## config.mk

```make
export PLATFORM = ihp-sg13g2
export DESIGN_NAME = mem_arbiter_flat
export DESIGN_NICKNAME = d
export VERILOG_FILES = /design/src/rtl/mem_arbiter_pkg.sv /design/src/rtl/mem_arbiter_if.sv /design/src/rtl/mem_arbiter_io_reg_bank.sv /design/src/rtl/mem_arbiter.sv /design/src/flat_wrapper.sv
export SDC_FILE = /design/constraint.sdc
export NUM_CORES = 1
export LEC_CHECK = 0
export ABC_AREA = 1
export BUFFER_PORTS_ARGS = -buffer_cell sg13g2_buf_2
export CELL_PAD_IN_SITES_DETAIL_PLACEMENT = 0
export CELL_PAD_IN_SITES_GLOBAL_PLACEMENT = 1
export CORE_MARGIN = 20
export CORE_UTILIZATION = 41
export CTS_CLUSTER_SIZE = 7
export DETAILED_ROUTE_END_ITERATION = 12
export GPL_TIMING_DRIVEN = 0
export PLACE_DENSITY = 0.84
export SLEW_MARGIN = 5
export SYNTH_ARGS = -nofsm -noshare
export SYNTH_HDL_FRONTEND = slang
export SYNTH_HIERARCHICAL = 1
export SYNTH_SLANG_ARGS = --single-unit
```

## constraint.sdc

```tcl
create_clock -name clk -period 2.5 [get_ports clk]
set_clock_uncertainty 0.1 [all_clocks]
set_input_delay 0.375 -clock clk [delete_from_list [all_inputs] [get_ports clk]]
set_output_delay 0.375 -clock clk [all_outputs]
set_load 0.005 [all_outputs]
```

## src/rtl/mem_arbiter_pkg.sv

```systemverilog
// ---------------------------------------------------------------------------
// mem_arb_pkg
// Shared definitions for the framebuffer/data RAM arbiter:
//   - MMIO word offsets inside the 4-word I/O window
//   - core address classes and a pure decode function
// No ports (package).
// ---------------------------------------------------------------------------
package mem_arb_pkg;

   // Word offsets inside the MMIO window
   localparam logic [1:0] IO_BTN   = 2'd0;
   localparam logic [1:0] IO_X     = 2'd1;
   localparam logic [1:0] IO_Y     = 2'd2;
   localparam logic [1:0] IO_COLOR = 2'd3;

   typedef enum logic [1:0] {
      AC_RAM,
      AC_MMIO,
      AC_UNMAPPED
   } addr_class_e;

   // Classify a (zero-extended) core word address. RAM occupies the bottom
   // 2**fb_aw words; the MMIO window is four words starting at mmio_base.
   function automatic addr_class_e addr_class(input logic [31:0] addr,
                                              input int          fb_aw,
                                              input logic [31:0] mmio_base);
      if (addr < (32'd1 << fb_aw))
         return AC_RAM;
      if ((addr >= mmio_base) && (addr <= mmio_base + 32'd3))
         return AC_MMIO;
      return AC_UNMAPPED;
   endfunction

endpackage

```

## src/rtl/mem_arbiter_if.sv

```systemverilog
// ---------------------------------------------------------------------------
// mem_arbiter_if
// Bundles the three buses around the arbiter:
//   core_*  : CPU core request/grant + read return
//   vga_*   : VGA pixel fetcher request/grant + read return
//   mem_*   : single-port synchronous-read block RAM port
// modport slave  : the arbiter's view
// modport master : the surrounding system (core, VGA fetcher and RAM)
// ---------------------------------------------------------------------------
interface mem_arbiter_if #(
   parameter int DATA_W  = 16,
   parameter int CORE_AW = 24,
   parameter int FB_AW   = 15
);
   logic               core_req;
   logic               core_we;
   logic [CORE_AW-1:0] core_addr;
   logic [DATA_W-1:0]  core_wdata;
   logic               core_gnt;
   logic               core_rvalid;
   logic [DATA_W-1:0]  core_rdata;

   logic               vga_req;
   logic [FB_AW-1:0]   vga_addr;
   logic               vga_gnt;
   logic               vga_rvalid;
   logic [DATA_W-1:0]  vga_rdata;

   logic               mem_en;
   logic               mem_we;
   logic [FB_AW-1:0]   mem_addr;
   logic [DATA_W-1:0]  mem_wdata;
   logic [DATA_W-1:0]  mem_rdata;

   modport slave (
      input  core_req, core_we, core_addr, core_wdata,
      output core_gnt, core_rvalid, core_rdata,
      input  vga_req, vga_addr,
      output vga_gnt, vga_rvalid, vga_rdata,
      output mem_en, mem_we, mem_addr, mem_wdata,
      input  mem_rdata
   );

   modport master (
      output core_req, core_we, core_addr, core_wdata,
      input  core_gnt, core_rvalid, core_rdata,
      output vga_req, vga_addr,
      input  vga_gnt, vga_rvalid, vga_rdata,
      input  mem_en, mem_we, mem_addr, mem_wdata,
      output mem_rdata
   );
endinterface

```

## src/rtl/mem_arbiter_io_reg_bank.sv

```systemverilog
// ---------------------------------------------------------------------------
// io_reg_bank
// Samples the four MMIO sources every cycle, muxes the addressed sample for
// a core read, and keeps the sticky acc_been_read flag.
// Ports:
//   clk, rst_n   clock / async active-low reset
//   i_io_in0..3  button, x pos, y pos, colour sources
//   i_rd         accepted core read of the MMIO window this cycle
//   i_wr         accepted core write of the MMIO window this cycle
//   i_offset     word offset inside the window
//   o_rdata      sampled value at i_offset (combinational)
//   o_acc        acc_been_read flag
// ---------------------------------------------------------------------------
module io_reg_bank
   import mem_arb_pkg::*;
#(
   parameter int DATA_W = 16
) (
   input  logic              clk,
   input  logic              rst_n,
   input  logic [DATA_W-1:0] i_io_in0,
   input  logic [DATA_W-1:0] i_io_in1,
   input  logic [DATA_W-1:0] i_io_in2,
   input  logic [DATA_W-1:0] i_io_in3,
   input  logic              i_rd,
   input  logic              i_wr,
   input  logic [1:0]        i_offset,
   output logic [DATA_W-1:0] o_rdata,
   output logic              o_acc
);

   logic [DATA_W-1:0] r_sample [0:3];
   logic              r_acc;

   // NOTE: these four words are ordinary flops, not a RAM macro, so they are
   // reset; a real memory array would be left unreset and initialised by use.
   always_ff @(posedge clk or negedge rst_n) begin
      if (!rst_n) begin
         for (int i = 0; i < 4; i++) r_sample[i] <= '0;
      end else begin
         r_sample[0] <= i_io_in0;
         r_sample[1] <= i_io_in1;
         r_sample[2] <= i_io_in2;
         r_sample[3] <= i_io_in3;
      end
   end

   // Set has priority over clear.
   always_ff @(posedge clk or negedge rst_n) begin
      if (!rst_n)
         r_acc <= 1'b0;
      else if (i_rd && (i_offset == IO_BTN))
         r_acc <= 1'b1;
      else if (i_wr && (i_offset == IO_BTN))
         r_acc <= 1'b0;
   end

   // NOTE: o_rdata gets a default before the case so no path leaves it
   // unassigned, which would otherwise infer a latch.
   always_comb begin
      o_rdata = '0;
      case (i_offset)
         IO_BTN:   o_rdata = r_sample[0];
         IO_X:     o_rdata = r_sample[1];
         IO_Y:     o_rdata = r_sample[2];
         IO_COLOR: o_rdata = r_sample[3];
         default:  o_rdata = '0;
      endcase
   end

   assign o_acc = r_acc;

endmodule

```

## src/rtl/mem_arbiter.sv

```systemverilog
// ---------------------------------------------------------------------------
// mem_arbiter
// Shares the single-port synchronous-read RAM between the CPU core and the
// VGA fetcher with a bounded-starvation priority scheme, and decodes the
// 4-word MMIO window for the core.
// Ports:
//   clk, rst_n     clock / async active-low reset
//   bus            mem_arbiter_if.slave (core, VGA and RAM buses)
//   io_in0..3      MMIO sources: button, x pos, y pos, colour
//   acc_been_read  sticky: core has read MMIO word 0
// ---------------------------------------------------------------------------
module mem_arbiter
   import mem_arb_pkg::*;
#(
   parameter int                 DATA_W         = 16,
   parameter int                 CORE_AW        = 24,
   parameter int                 FB_AW          = 15,
   parameter logic [CORE_AW-1:0] MMIO_BASE      = 24'h00_8000,
   parameter int                 VGA_STREAK_MAX = 4
) (
   input  logic              clk,
   input  logic              rst_n,
   mem_arbiter_if.slave      bus,
   input  logic [DATA_W-1:0] io_in0,
   input  logic [DATA_W-1:0] io_in1,
   input  logic [DATA_W-1:0] io_in2,
   input  logic [DATA_W-1:0] io_in3,
   output logic              acc_been_read
);

   localparam int STREAK_W = $clog2(VGA_STREAK_MAX + 1);

   addr_class_e       w_class;
   logic              w_core_ram, w_core_nonram_rd, w_mmio;
   logic              w_streak_full, w_core_win, w_vga_win;
   logic [1:0]        w_offset;
   logic [DATA_W-1:0] w_io_rdata;
   logic              w_core_ram_ret, w_vga_ret;

   logic [STREAK_W-1:0] r_streak;
   logic                r_rd_pending;   // a RAM read was issued last cycle
   logic                r_owner_vga;    // ... and it belonged to VGA
   logic                r_core_io_rd;   // core non-RAM read issued last cycle
   logic [DATA_W-1:0]   r_core_hold;
   logic [DATA_W-1:0]   r_vga_hold;

   // ---------------- decode ----------------
   assign w_class          = addr_class(32'(bus.core_addr), FB_AW, 32'(MMIO_BASE));
   assign w_core_ram       = bus.core_req && (w_class == AC_RAM);
   assign w_mmio           = bus.core_req && (w_class == AC_MMIO);
   assign w_core_nonram_rd = bus.core_req && !bus.core_we && (w_class != AC_RAM);
   assign w_offset         = 2'(bus.core_addr - MMIO_BASE);

   // ---------------- arbitration ----------------
   // VGA wins contention until it has won VGA_STREAK_MAX contested cycles
   // in a row; then the core is forced through once.
   assign w_streak_full = (r_streak == STREAK_W'(VGA_STREAK_MAX));
   assign w_core_win    = w_core_ram && (!bus.vga_req || w_streak_full);
   assign w_vga_win     = bus.vga_req && !w_core_win;

   // Non-RAM core accesses never touch the RAM, so they are always granted.
   assign bus.core_gnt  = bus.core_req && (!w_core_ram || w_core_win);
   assign bus.vga_gnt   = w_vga_win;

   assign bus.mem_en    = w_core_win || w_vga_win;
   assign bus.mem_we    = w_core_win && bus.core_we;
   assign bus.mem_addr  = w_core_win ? bus.core_addr[FB_AW-1:0] : bus.vga_addr;
   assign bus.mem_wdata = bus.core_wdata;

   // NOTE: all state below uses non-blocking assignments so every flop
   // samples the pre-edge values, independent of statement order.
   always_ff @(posedge clk or negedge rst_n) begin
      if (!rst_n)
         r_streak <= '0;
      else if (w_core_ram && w_vga_win && !w_streak_full)
         r_streak <= r_streak + 1'b1;
      else if (!(w_core_ram && w_vga_win))
         r_streak <= '0;
   end

   // ---------------- read return ----------------
   always_ff @(posedge clk or negedge rst_n) begin
      if (!rst_n) begin
         r_rd_pending <= 1'b0;
         r_owner_vga  <= 1'b0;
         r_core_io_rd <= 1'b0;
      end else begin
         r_rd_pending <= bus.mem_en && !bus.mem_we;
         r_owner_vga  <= w_vga_win;
         r_core_io_rd <= w_core_nonram_rd;
      end
   end

   assign w_core_ram_ret = r_rd_pending && !r_owner_vga;
   assign w_vga_ret      = r_rd_pending &&  r_owner_vga;

   // RAM data is only valid in the return cycle, so it is passed straight
   // through then and captured into the hold register for later cycles.
   // A new MMIO/unmapped read overwrites the hold so its value shows next cycle.
   always_ff @(posedge clk or negedge rst_n) begin
      if (!rst_n) begin
         r_core_hold <= '0;
         r_vga_hold  <= '0;
      end else begin
         if (w_core_nonram_rd)
            r_core_hold <= (w_class == AC_MMIO) ? w_io_rdata : '0;
         else if (w_core_ram_ret)
            r_core_hold <= bus.mem_rdata;
         if (w_vga_ret)
            r_vga_hold <= bus.mem_rdata;
      end
   end

   assign bus.core_rvalid = w_core_ram_ret || r_core_io_rd;
   assign bus.core_rdata  = w_core_ram_ret ? bus.mem_rdata : r_core_hold;
   assign bus.vga_rvalid  = w_vga_ret;
   assign bus.vga_rdata   = w_vga_ret ? bus.mem_rdata : r_vga_hold;

   // ---------------- MMIO ----------------
   io_reg_bank #(.DATA_W(DATA_W)) u_io (
      .clk      (clk),
      .rst_n    (rst_n),
      .i_io_in0 (io_in0),
      .i_io_in1 (io_in1),
      .i_io_in2 (io_in2),
      .i_io_in3 (io_in3),
      .i_rd     (w_mmio && !bus.core_we),
      .i_wr     (w_mmio && bus.core_we),
      .i_offset (w_offset),
      .o_rdata  (w_io_rdata),
      .o_acc    (acc_been_read)
   );

endmodule
```

## src/flat_wrapper.sv

```systemverilog
// flat-port wrapper written by rule: the top's interface ports become plain ports
module mem_arbiter_flat import mem_arb_pkg::*;
#(
   parameter int                 DATA_W         = 16,
   parameter int                 CORE_AW        = 24,
   parameter int                 FB_AW          = 15,
   parameter logic [CORE_AW-1:0] MMIO_BASE      = 24'h00_8000,
   parameter int                 VGA_STREAK_MAX = 4
)
  (clk, rst_n, io_in0, io_in1, io_in2, io_in3, acc_been_read, bus_core_req, bus_core_we, bus_core_addr, bus_core_wdata, bus_core_gnt, bus_core_rvalid, bus_core_rdata, bus_vga_req, bus_vga_addr, bus_vga_gnt, bus_vga_rvalid, bus_vga_rdata, bus_mem_en, bus_mem_we, bus_mem_addr, bus_mem_wdata, bus_mem_rdata);
  mem_arbiter_if #(.DATA_W(DATA_W), .CORE_AW(CORE_AW), .FB_AW(FB_AW)) bus_i ();
  input  logic clk;
  input  logic rst_n;
  input  logic [DATA_W-1:0] io_in0;
  input  logic [DATA_W-1:0] io_in1;
  input  logic [DATA_W-1:0] io_in2;
  input  logic [DATA_W-1:0] io_in3;
  output logic acc_been_read;
  input wire logic [$bits(bus_i.core_req)-1:0] bus_core_req;
  input wire logic [$bits(bus_i.core_we)-1:0] bus_core_we;
  input wire logic [$bits(bus_i.core_addr)-1:0] bus_core_addr;
  input wire logic [$bits(bus_i.core_wdata)-1:0] bus_core_wdata;
  output wire logic [$bits(bus_i.core_gnt)-1:0] bus_core_gnt;
  output wire logic [$bits(bus_i.core_rvalid)-1:0] bus_core_rvalid;
  output wire logic [$bits(bus_i.core_rdata)-1:0] bus_core_rdata;
  input wire logic [$bits(bus_i.vga_req)-1:0] bus_vga_req;
  input wire logic [$bits(bus_i.vga_addr)-1:0] bus_vga_addr;
  output wire logic [$bits(bus_i.vga_gnt)-1:0] bus_vga_gnt;
  output wire logic [$bits(bus_i.vga_rvalid)-1:0] bus_vga_rvalid;
  output wire logic [$bits(bus_i.vga_rdata)-1:0] bus_vga_rdata;
  output wire logic [$bits(bus_i.mem_en)-1:0] bus_mem_en;
  output wire logic [$bits(bus_i.mem_we)-1:0] bus_mem_we;
  output wire logic [$bits(bus_i.mem_addr)-1:0] bus_mem_addr;
  output wire logic [$bits(bus_i.mem_wdata)-1:0] bus_mem_wdata;
  input wire logic [$bits(bus_i.mem_rdata)-1:0] bus_mem_rdata;
  assign bus_i.core_req = bus_core_req;
  assign bus_i.core_we = bus_core_we;
  assign bus_i.core_addr = bus_core_addr;
  assign bus_i.core_wdata = bus_core_wdata;
  assign bus_core_gnt = bus_i.core_gnt;
  assign bus_core_rvalid = bus_i.core_rvalid;
  assign bus_core_rdata = bus_i.core_rdata;
  assign bus_i.vga_req = bus_vga_req;
  assign bus_i.vga_addr = bus_vga_addr;
  assign bus_vga_gnt = bus_i.vga_gnt;
  assign bus_vga_rvalid = bus_i.vga_rvalid;
  assign bus_vga_rdata = bus_i.vga_rdata;
  assign bus_mem_en = bus_i.mem_en;
  assign bus_mem_we = bus_i.mem_we;
  assign bus_mem_addr = bus_i.mem_addr;
  assign bus_mem_wdata = bus_i.mem_wdata;
  assign bus_i.mem_rdata = bus_mem_rdata;
  mem_arbiter #(.DATA_W(DATA_W), .CORE_AW(CORE_AW), .FB_AW(FB_AW), .MMIO_BASE(MMIO_BASE), .VGA_STREAK_MAX(VGA_STREAK_MAX)) u_core (.clk(clk), .rst_n(rst_n), .bus(bus_i), .io_in0(io_in0), .io_in1(io_in1), .io_in2(io_in2), .io_in3(io_in3), .acc_been_read(acc_been_read));
endmodule
```

Yosys cells after proc, flatten, opt, wreduce, memory -nomap -nowiden
Cells that the tools add are included.
Operators by class
  $add $sub $neg: 2
  multiplexer cells: 17
  equality and inequality tests: 6
  reduce and logical (&&, ||, !) cells: 33
  order comparisons: 3
Operator list (count)
  16-bit two-way mux: 4
  16-bit one-hot mux with 4 select lines: 1
  24-bit by 16-bit >= comparator with 1-bit output (second input constant): 1
  24-bit by 16-bit <= comparator with 1-bit output (second input constant): 1
  24-bit by 16-bit < comparator with 1-bit output (second input constant): 1
  1-bit logical AND: 18
  15-bit two-way mux: 1
  2-bit two-way mux: 4
  1-bit zero test: 7
  3-bit two-way mux: 2
  1-bit two-way mux: 5
  2-bit by 1-bit equality test with 1-bit output (second input constant): 2
  2-bit equality test (second input constant): 2
  2-bit zero test: 2
  1-bit logical OR: 4
  2-bit nonzero test: 2
  3-bit by 1-bit adder with 3-bit output (second input constant): 1
  3-bit equality test (second input constant): 1
  2-bit inequality test (second input constant): 1
  2-bit by 1-bit subtractor with 2-bit output (second input constant): 1
Storage, ports and cells
  output and inout bits: 70
  bits of input ports: 140
  word-level logic and storage cells: 72
  flip-flop bits (word level): 103

Longest topological paths before layout
Gate-level depths: netlist (run 1).
  depth after elaboration: 14
  mapped depth: 10
  mapped depth without buffers: 10

Hierarchy
Netlist (run 1), hierarchy kept.
By module, submodules not included
  io_reg_bank: sequential area each 3184.3 µm², cells an instance 210, area each 4539.6 µm², instances 1
  mem_arbiter: sequential area each 1861.6 µm², cells an instance 294, area each 3959.0 µm², instances 1

Worst setup path before layout (run 1)
No wires, ideal clock.
  path type: in2out
  from: input port bus_core_addr[20]
  to: output port bus_mem_addr[10]
  cell stages on the path: 8
  path buffers: 1
  path slack: 1023 ps
  data required time: 2025 ps
  arrival time: 1002 ps
  cells stage by stage: nor2_2 nand2_2 nor3_2 nand2_2 nor2b_2 buf_8 nand2_2 nand2_2
On the way
  longest elaborated chain between the ends: 10
  elaborated cells on any way between the ends: 14
  those cells by class: 3 x order compare; 7 x mux; 4 x reduce/logical
Ends and longest elaborated chain
  from (decl): RTL line flat_wrapper.sv:21  | input wire logic [$bits(bus_i.core_addr)-1:0] bus_core_addr;
  24-bit by 16-bit >= comparator with 1-bit output / 24-bit by 16-bit <= comparator with 1-bit output (equally long branches): RTL line mem_arbiter_pkg.sv:29  | if ((addr >= mmio_base) && (addr <= mmio_base + 32'd3))
  1-bit logical AND: RTL line mem_arbiter_pkg.sv:29
  1-bit two-way mux (2 in series): RTL line mem_arbiter_pkg.sv:29
  2-bit two-way mux: RTL line mem_arbiter_pkg.sv:31  | return AC_UNMAPPED;
  2-bit two-way mux (*): RTL line mem_arbiter_pkg.sv:29
  2-bit zero test (*): RTL line mem_arbiter.sv:49  | assign w_core_ram = bus.core_req && (w_class == AC_RAM);
  1-bit logical AND (*): RTL line mem_arbiter.sv:49
  1-bit logical AND (*): RTL line mem_arbiter.sv:58  | assign w_core_win = w_core_ram && (!bus.vga_req || w_streak_full);
  15-bit two-way mux (*): RTL line mem_arbiter.sv:67  | assign bus.mem_addr = w_core_win ? bus.core_addr[FB_AW-1:0] : bus.vga_addr;
  to (decl): RTL line flat_wrapper.sv:33  | output wire logic [$bits(bus_i.mem_addr)-1:0] bus_mem_addr;
Mark *: on every way between the ends. The rest lies on a longest branch, timed or not. The select of a mux whose other input is x is not followed.

Final worst setup path (run 1)
  from: input port bus_core_addr[20]
  to: output port bus_mem_addr[12]
Same word-level chain as after synthesis.

==> out/summary.txt, run 1 <==
Status: finished, violations left
Failing checks: max-fanout violations
Share of cells above drive strength 1: 37.1%
Pwr/cell area: 365 nW/um2
Most common cell in the netlist: nand2_1
Die span in y: 184 um
First-pass GRT wire length: 28900 um
# Taps: 0
Final hold vios: 0
Syn Std Cell Area: 8500 um2
Post-synth net total: 644
Initial Utilization: 42.3%
Crit-path slowest cell: buf_1
Predominant post-synthesis flop cell: dfrbpq_1
Critical-path cell list: buf_2 -> nor2_2 -> nand2_2 -> nor3_2 -> nand2_2 -> nor2b_2 -> buf_8 -> buf_1 -> nand2_2 -> nand2_2 -> buf_2
Pins over their fanout limit: 1
Global route overflow: 0
Tcrit/Tclk final: 79.2%
Syn-to-layout area delta: 33.2%
Hold crit path type: in2reg
DP Worst Slack: 0.513 ns
# rows: 37
Share of the synthesized area in the top cell type: 59.4%
Die Footprint: 33800 um2
Seq/Total Area, Yosys: 59.4%
Global placement routability congestion: 0.575
Most area-hungry cell type in the Yosys netlist: dfrbpq_1
Fmax: 0.505 GHz
Crit path required time: 2.03 ns
Startpoint Class: primary input
Largest net degree at the start of global routing: 17
Antenna fix cells: 0
Fillers: 1118
Reg power frac: 56.3%
Setup TNS: 0 ns
CTS Hold Bufs: 0
Mapped Cells: 504
Nets: 894
Max-slew violation count: 0
Crit path top cell by count: nand2_2
Clock Sinks: 103
Drt drc: 0
Buffers on Ports: 193
Clock Latency Late Sink: 0.29 ns
Clock buffer depth: 2
WL per Instance: 26.1 um
Worst Slack Setup Final: 0.521 ns
Yosys cell types: 21
Core area: 20100 um2
Antenna violations before repair: 0
Peak supply drop: 4880 uV
Power after layout: 4.13 mW
Net switching power: 0.671 mW
Top Ports: 210
Slew @ Worst Pin: 0.275 ns
Largest cells by area after synthesis: dfrbpq_1 (59%), nand2_1 (9.9%), nor2_1 (4.4%)
CP max FO: 8
Gate power share: 8.6%
Post-CTS Setup Inserts: 0
Seq cells post-synth: 103
Switching Fraction: 16.3%
Avg Inst Size Synth: 16.9 um2
Clock transition at the registers of the reported paths: 0.03 ns
Num CTS Buffers: 17
Clock power frac: 35.1%
Gr usage total: 7.81%
Vias in the first global route: 4042
Antenna Nets Post-Route: 0
Worst endpoint data arrival time: 1.50 ns
Ys Warns: 5
CP Capture Type: output pin
CTS root buf: buf_8
RSZ-0062 raised after global routing: no
Vias: 3884
Top post-synthesis cells by count: nand2_1 (116), dfrbpq_1 (103), nor2_1 (51), inv_1 (39), o21ai_1 (32)
CP max stage delay: 0.21 ns
Final setup fails: 0
Finished Core Util: 56.4%
Internal Power: 3.46 mW
Min Tclk post-route: 1.98 ns
Hpwl dp: 16700 um
Drt total wl: 19800 um
Die Width: 184 um
DRT iter0 DRCs: 143
TritonCTS clock tree: done
Htree depth: 4
Static leakage: 625 nW
Critical path class: in2out
DRT Pass-1 Iters: 4
Rel. slew slack: 89.0%
Post-CTS Resized: 0
Vias per cell: 5.10
# Max-Cap Violations: 0
-- cells in the final DEF (no fill, tap or decap) --
cell type / instances
buf_2: 197
nand2_1: 116
dfrbpq_1: 103
buf_1: 61
nor2_1: 51
inv_1: 48
o21ai_1: 32
nor2b_1: 30
nand2_2: 27
nor2b_2: 22
buf_16: 17
nand3_1: 17
nor3_1: 15
buf_8: 7
nor2_2: 6
nand2b_1: 4
buf_4: 3
nor3_2: 2
inv_2: 1
a21o_1: 1
xor2_1: 1
-- worst max-delay path, delay by kind of cell --
kind	cells	cell delay (ns)
buffers and inverters	4	0.47
and+or+nand+nor	7	0.66
-- power by group through the flow --
stage | registers [mW] | clock network, mW | logic, mW
floorplan | 2.34 | 0 | 0.154
global placement | 2.35 | 0 | 0.337
detailed placement | 2.34 | 0 | 0.358
CTS | 2.33 | 1.48 | 0.360
global route | 2.33 | 1.54 | 0.393
finish | 2.33 | 1.45 | 0.355
-- path summary, 6_finish.rpt --
path	end	depth (start not counted)	startpoint	slack (ns)
min	u_core/u_io/r_sample[58]$_DFF_PN0_	1	io_in0[10]	0.07
min in group asynchronous	u_core/u_io/r_sample[46]$_DFF_PN0_	3	rst_n	0.50
max	bus_mem_addr[12]	11	bus_core_addr[20]	0.52
max in group asynchronous	u_core/u_io/r_sample[2]$_DFF_PN0_	6	rst_n	1.15
max reg2reg	u_core/r_owner_vga$_DFF_PN0_	6	u_core/r_streak[0]$_DFF_PN0_	1.21
min reg2reg	u_core/r_streak[0]$_DFF_PN0_	1	u_core/r_streak[0]$_DFF_PN0_	0.17
-- registers in the layout, summed over array words and instances (netlist names) --
register / flops
u_core/u_io/r_sample: 64
u_core/r_rd_pending: 1
u_core/r_owner_vga: 1
u_core/r_core_io_rd: 1
u_core/r_vga_hold: 16
u_core/u_io/o_acc: 1
u_core/r_core_hold: 16
u_core/r_streak: 3
-- layout make-up --
| cell class | instances | area (um2) | area share [%] |
|---|---|---|---|
| plain buffers | 37 | 434 | 3.83 |
| clock buffers | 17 | 749 | 6.62 |
| clock inverters | 9 | 49.0 | 0.433 |
| inverters | 40 | 220 | 1.94 |
| multi-input cells | 324 | 2800 | 24.7 |
| flip-flops and latches | 103 | 5050 | 44.6 |
| repair buffers | 231 | 2030 | 17.9 |
-- routing by layer --
layer / vias to the layer above / global-route usage [%] / wire (um)
Metal1: 2123 / - / -
Metal2: 1723 / 20.4 / 11200
Metal4: 0 / 0 / 265
Metal3: 38 / 11.8 / 8420
Metal5: - / 0 / 0
-- metrics by stage --
stage / instance area (um2) / std cells / hold WS, ns
after CTS: 11300 / 761 / 0.0513
after global placement: 10200 / 697 / 0.158
after global routing: 11300 / 761 / 0.0408
final: 11300 / 761 / 0.0695
after detailed placement: 10500 / 735 / 0.162
after floorplan: 8500 / 504 / 0.145
-- cells by family (layout without fill, tap and decap cells) --
group                     count (synthesis)  after routing  synth area share [%]
AOI/OAI and AO/OA                        33             33                  3.57
buffers and inverters                    77            334                  7.69
DFF                                     103            103                  59.4
xor gates and xnor gates                  1              1                 0.171
and+or+nand+nor                         290            290                  29.2
Power figures use the tool's default switching activity.
==> run 2, diff against run 1 <==
--- a/config.mk
+++ b/config.mk
@@ -5,16 +5,16 @@
 export SDC_FILE = /design/constraint.sdc
 export NUM_CORES = 1
 export LEC_CHECK = 0
-export ABC_AREA = 1
+export ABC_AREA = 0
 export BUFFER_PORTS_ARGS = -buffer_cell sg13g2_buf_2
 export CELL_PAD_IN_SITES_DETAIL_PLACEMENT = 0
 export CELL_PAD_IN_SITES_GLOBAL_PLACEMENT = 1
 export CORE_MARGIN = 20
-export CORE_UTILIZATION = 41
+export CORE_UTILIZATION = 35
 export CTS_CLUSTER_SIZE = 7
 export DETAILED_ROUTE_END_ITERATION = 12
 export GPL_TIMING_DRIVEN = 0
-export PLACE_DENSITY = 0.84
+export PLACE_DENSITY = 0.73
 export SLEW_MARGIN = 5
 export SYNTH_ARGS = -nofsm -noshare
 export SYNTH_HDL_FRONTEND = slang
==> constraint.sdc (replaced) <==
create_clock -name clk -period 1.8 [get_ports clk]
set_clock_uncertainty 0.1 [all_clocks]
set_input_delay 0.27 -clock clk [delete_from_list [all_inputs] [get_ports clk]]
set_output_delay 0.27 -clock clk [all_outputs]
set_load 0.005 [all_outputs]
==> out/summary.txt, run 2 <==
Die Width: 190 um (+3.1%)
Syn-to-layout area delta: 50.0%
Status: finished, violations left
DP Area: 9810 um2 (-6.8%)
DP Worst Slack: -0.319 ns (-0.832 ns)
Antenna violations before repair: 0 (unchanged)
Seq/Total Area, Yosys: 64.3% (+4.9 points)
DRT iter0 DRCs: 94 (-34%)
Vias per cell: 5.39 (+5.5%)
DRT Pass-1 Iters: 4 (unchanged)
Global route overflow: 0 (unchanged)
Fmax: 0.580 GHz
Multi-input logic area: 2330 um2 (-17%)
Hold crit path type: in2reg
Clock Sinks: 103 (unchanged)
Final hold vios: 0 (unchanged)
Clock Latency Late Sink: 0.29 ns (about the same)
# Taps: 0 (unchanged)
Die span in y: 190 um (+3.1%)
Pwr/cell area: 495 nW/um2 (+36%)
# rows: 38 (+2.7%)
Pins over their fanout limit: 1 (unchanged)
Max reg flops: 64 (unchanged)
CP Capture Type: output pin
Sequential cell area: 5050 um2 (unchanged)
Avg Inst Size Synth: 27.1 um2 (+60%)
Syn Std Cell Area: 7850 um2 (-7.7%)
CTS root buf: buf_8
TritonCTS clock tree: done
Finished Core Util: 54.9% (-1.5 points)
RSZ-0062 raised after global routing: no
Hpwl dp: 15200 um (-8.9%)
Vias: 3312 (-15%)
Most area-hungry cell type in the Yosys netlist: dfrbpq_1
Yosys cell types: 28 (+33%)
CP max FO: 8 (unchanged)
Share of cells above drive strength 1: 38.0% (+0.99 points)
Static leakage: 718 nW (+15%)
Largest net degree at the start of global routing: 17 (unchanged)
# Max-Cap Violations: 0 (unchanged)
Min Tclk post-route: 1.73 ns
Vias in the first global route: 3603 (-11%)
Htree depth: 4 (unchanged)
Buffers on Ports: 193 (unchanged)
Failing checks: max-fanout violations
Startpoint Class: primary input
Peak supply drop: 9840 uV (+100%)
Largest cells by area after synthesis: dfrbpq_1 (64%), mux2_1 (13%), mux4_1 (7.8%)
Num CTS Buffers: 17 (unchanged)
Crit path required time: 1.43 ns (-0.60 ns)
Worst Slack Setup Final: 0.0745 ns (-0.446 ns)
Share of the synthesized area in the top cell type: 64.3% (+4.9 points)
Mapped Cells: 290 (-42%)
Drt drc: 0 (unchanged)
Rel. slew slack: 83.5% (-5.6 points)
First-pass GRT wire length: 28900 um (about the same)
Post-synth net total: 430 (-33%)
WL per Instance: 32.6 um (+25%)
Critical path class: in2out
Tcrit/Tclk final: 95.9%
Setup TNS: 0 ns (unchanged)
Top post-synthesis cells by count: dfrbpq_1 (103), mux2_1 (57), buf_1 (24), inv_1 (23), nor4_1 (18)
Nets: 748 (-16%)
Most common cell in the netlist: dfrbpq_1
Predominant post-synthesis flop cell: dfrbpq_1
Post-route cell area: 11800 um2 (+3.9%)
Fillers: 1086 (-2.9%)
Die Footprint: 36000 um2 (+6.4%)
Largest Register: u_core/u_io/r_sample
Antenna Nets Post-Route: 0 (unchanged)
Global placement routability congestion: 0.598 (+4.0%)
Max-slew violation count: 0 (unchanged)
Most frequent cells in the layout: buf_2 (198), dfrbpq_1 (103), dlygate4sd3_1 (64), buf_1 (61), mux2_1 (57)
Crit Reg-Reg Startpoint: u_core/r_owner_vga$_DFF_PN0_
Leading registers by flop count: u_core/u_io/r_sample: 64 flops, u_core/r_core_hold: 16 flops, u_core/r_vga_hold: 16 flops
Drt total wl: 20000 um (+0.99%)
Slew @ Worst Pin: 0.415 ns (+0.139 ns)
Ys Warns: 5 (unchanged)
Top Ports: 210 (unchanged)
Core area: 21400 um2 (+6.8%)
Clock transition at the registers of the reported paths: 0.03 ns (about the same)
Commonest non-fill, non-tap cell in the layout: buf_2
Antenna fix cells: 0 (unchanged)
Worst endpoint data arrival time: 1.36 ns (-0.14 ns)
Seq cells post-synth: 103 (unchanged)
CP Launch Point: bus_core_addr[16]
WHS: 0.0888 ns (+0.0192 ns)
Gr usage total: 7.37% (-0.44 points)
Clock buffer depth: 2 (unchanged)
Initial Utilization: 36.6% (-5.7 points)
Hold wc startpoint: bus_vga_req
Final setup fails: 0 (unchanged)
-- run 2: area by class of cell --
class                   count  share of cell area, %
inverters                  23                   1.06
clock inverters             9                  0.416
multi-input cells         133                   19.8
plain buffers              29                   2.93
clock buffers              17                   6.37
flip-flops and latches    103                   42.9
repair buffers            301                   26.6
-- run 2: final timing paths --
check | end | slack [ns] | depth (start not counted)
worst min-delay path | u_core/r_owner_vga$_DFF_PN0_ | 0.09 | 3
max in group asynchronous | u_core/u_io/r_sample[48]$_DFF_PN0_ | 0.72 | 5
worst max register to register | u_core/r_core_hold[10]$_DFF_PN0_ | 0.60 | 5
worst min register to register | u_core/r_streak[0]$_DFF_PN0_ | 0.20 | 1
min in group asynchronous | u_core/r_vga_hold[4]$_DFF_PN0_ | 0.32 | 2
worst max-delay path | bus_mem_addr[11] | 0.07 | 9
-- run 2: worst max-delay path, cell delays in order --
cell     delay [ns]
buf_2          0.06
nor4_2         0.18
nand4_1        0.15
buf_1          0.11
nor2_2         0.10
buf_8          0.11
buf_4          0.12
mux2_1         0.17
buf_2          0.08
-- run 2: metal layers --
metal	track usage, %	routed length, um	up-vias
Metal2	20.4	12200	1545
Metal3	10.2	7790	12
Metal1	-	-	1755
Metal5	0	0	-
Metal4	0	82	0
-- run 2: kinds of logic after synthesis --
| logic type | after synthesis | share of synthesized area [%] |
|---|---|---|
| buffers and inverters | 54 | 6.17 |
| XOR/XNOR | 2 | 0.370 |
| flip-flops | 103 | 64.3 |
| AND/OR/NAND/NOR | 47 | 6.06 |
| multiplexers | 79 | 22.5 |
| AO/OA/AOI/OAI | 5 | 0.624 |
-- run 2: timing repair --
action,in CTS,in global routing
pin swaps,3,3
endpoints found under the hold margin,64,0
endpoints found under the setup margin,23,26
gates resized for setup,3,5
hold buffers,64,0
setup buffers,10,5
-- run 2: where the power goes --
| part | total, mW | internal, mW | switching [mW] |
|---|---|---|---|
| registers | 3.24 | 3.21 | 0.0260 |
| logic | 0.572 | 0.364 | 0.208 |
| clock network | 2.01 | 1.34 | 0.670 |
| total | 5.83 | 4.92 | 0.904 |
-- run 2: stage by stage --
step,power [mW],cells
6_report,5.83,615
5_1_grt,6.00,615
4_1_cts,5.87,612
3_5_place_dp,3.75,512
3_3_place_gp,3.74,483
2_1_floorplan,3.47,290
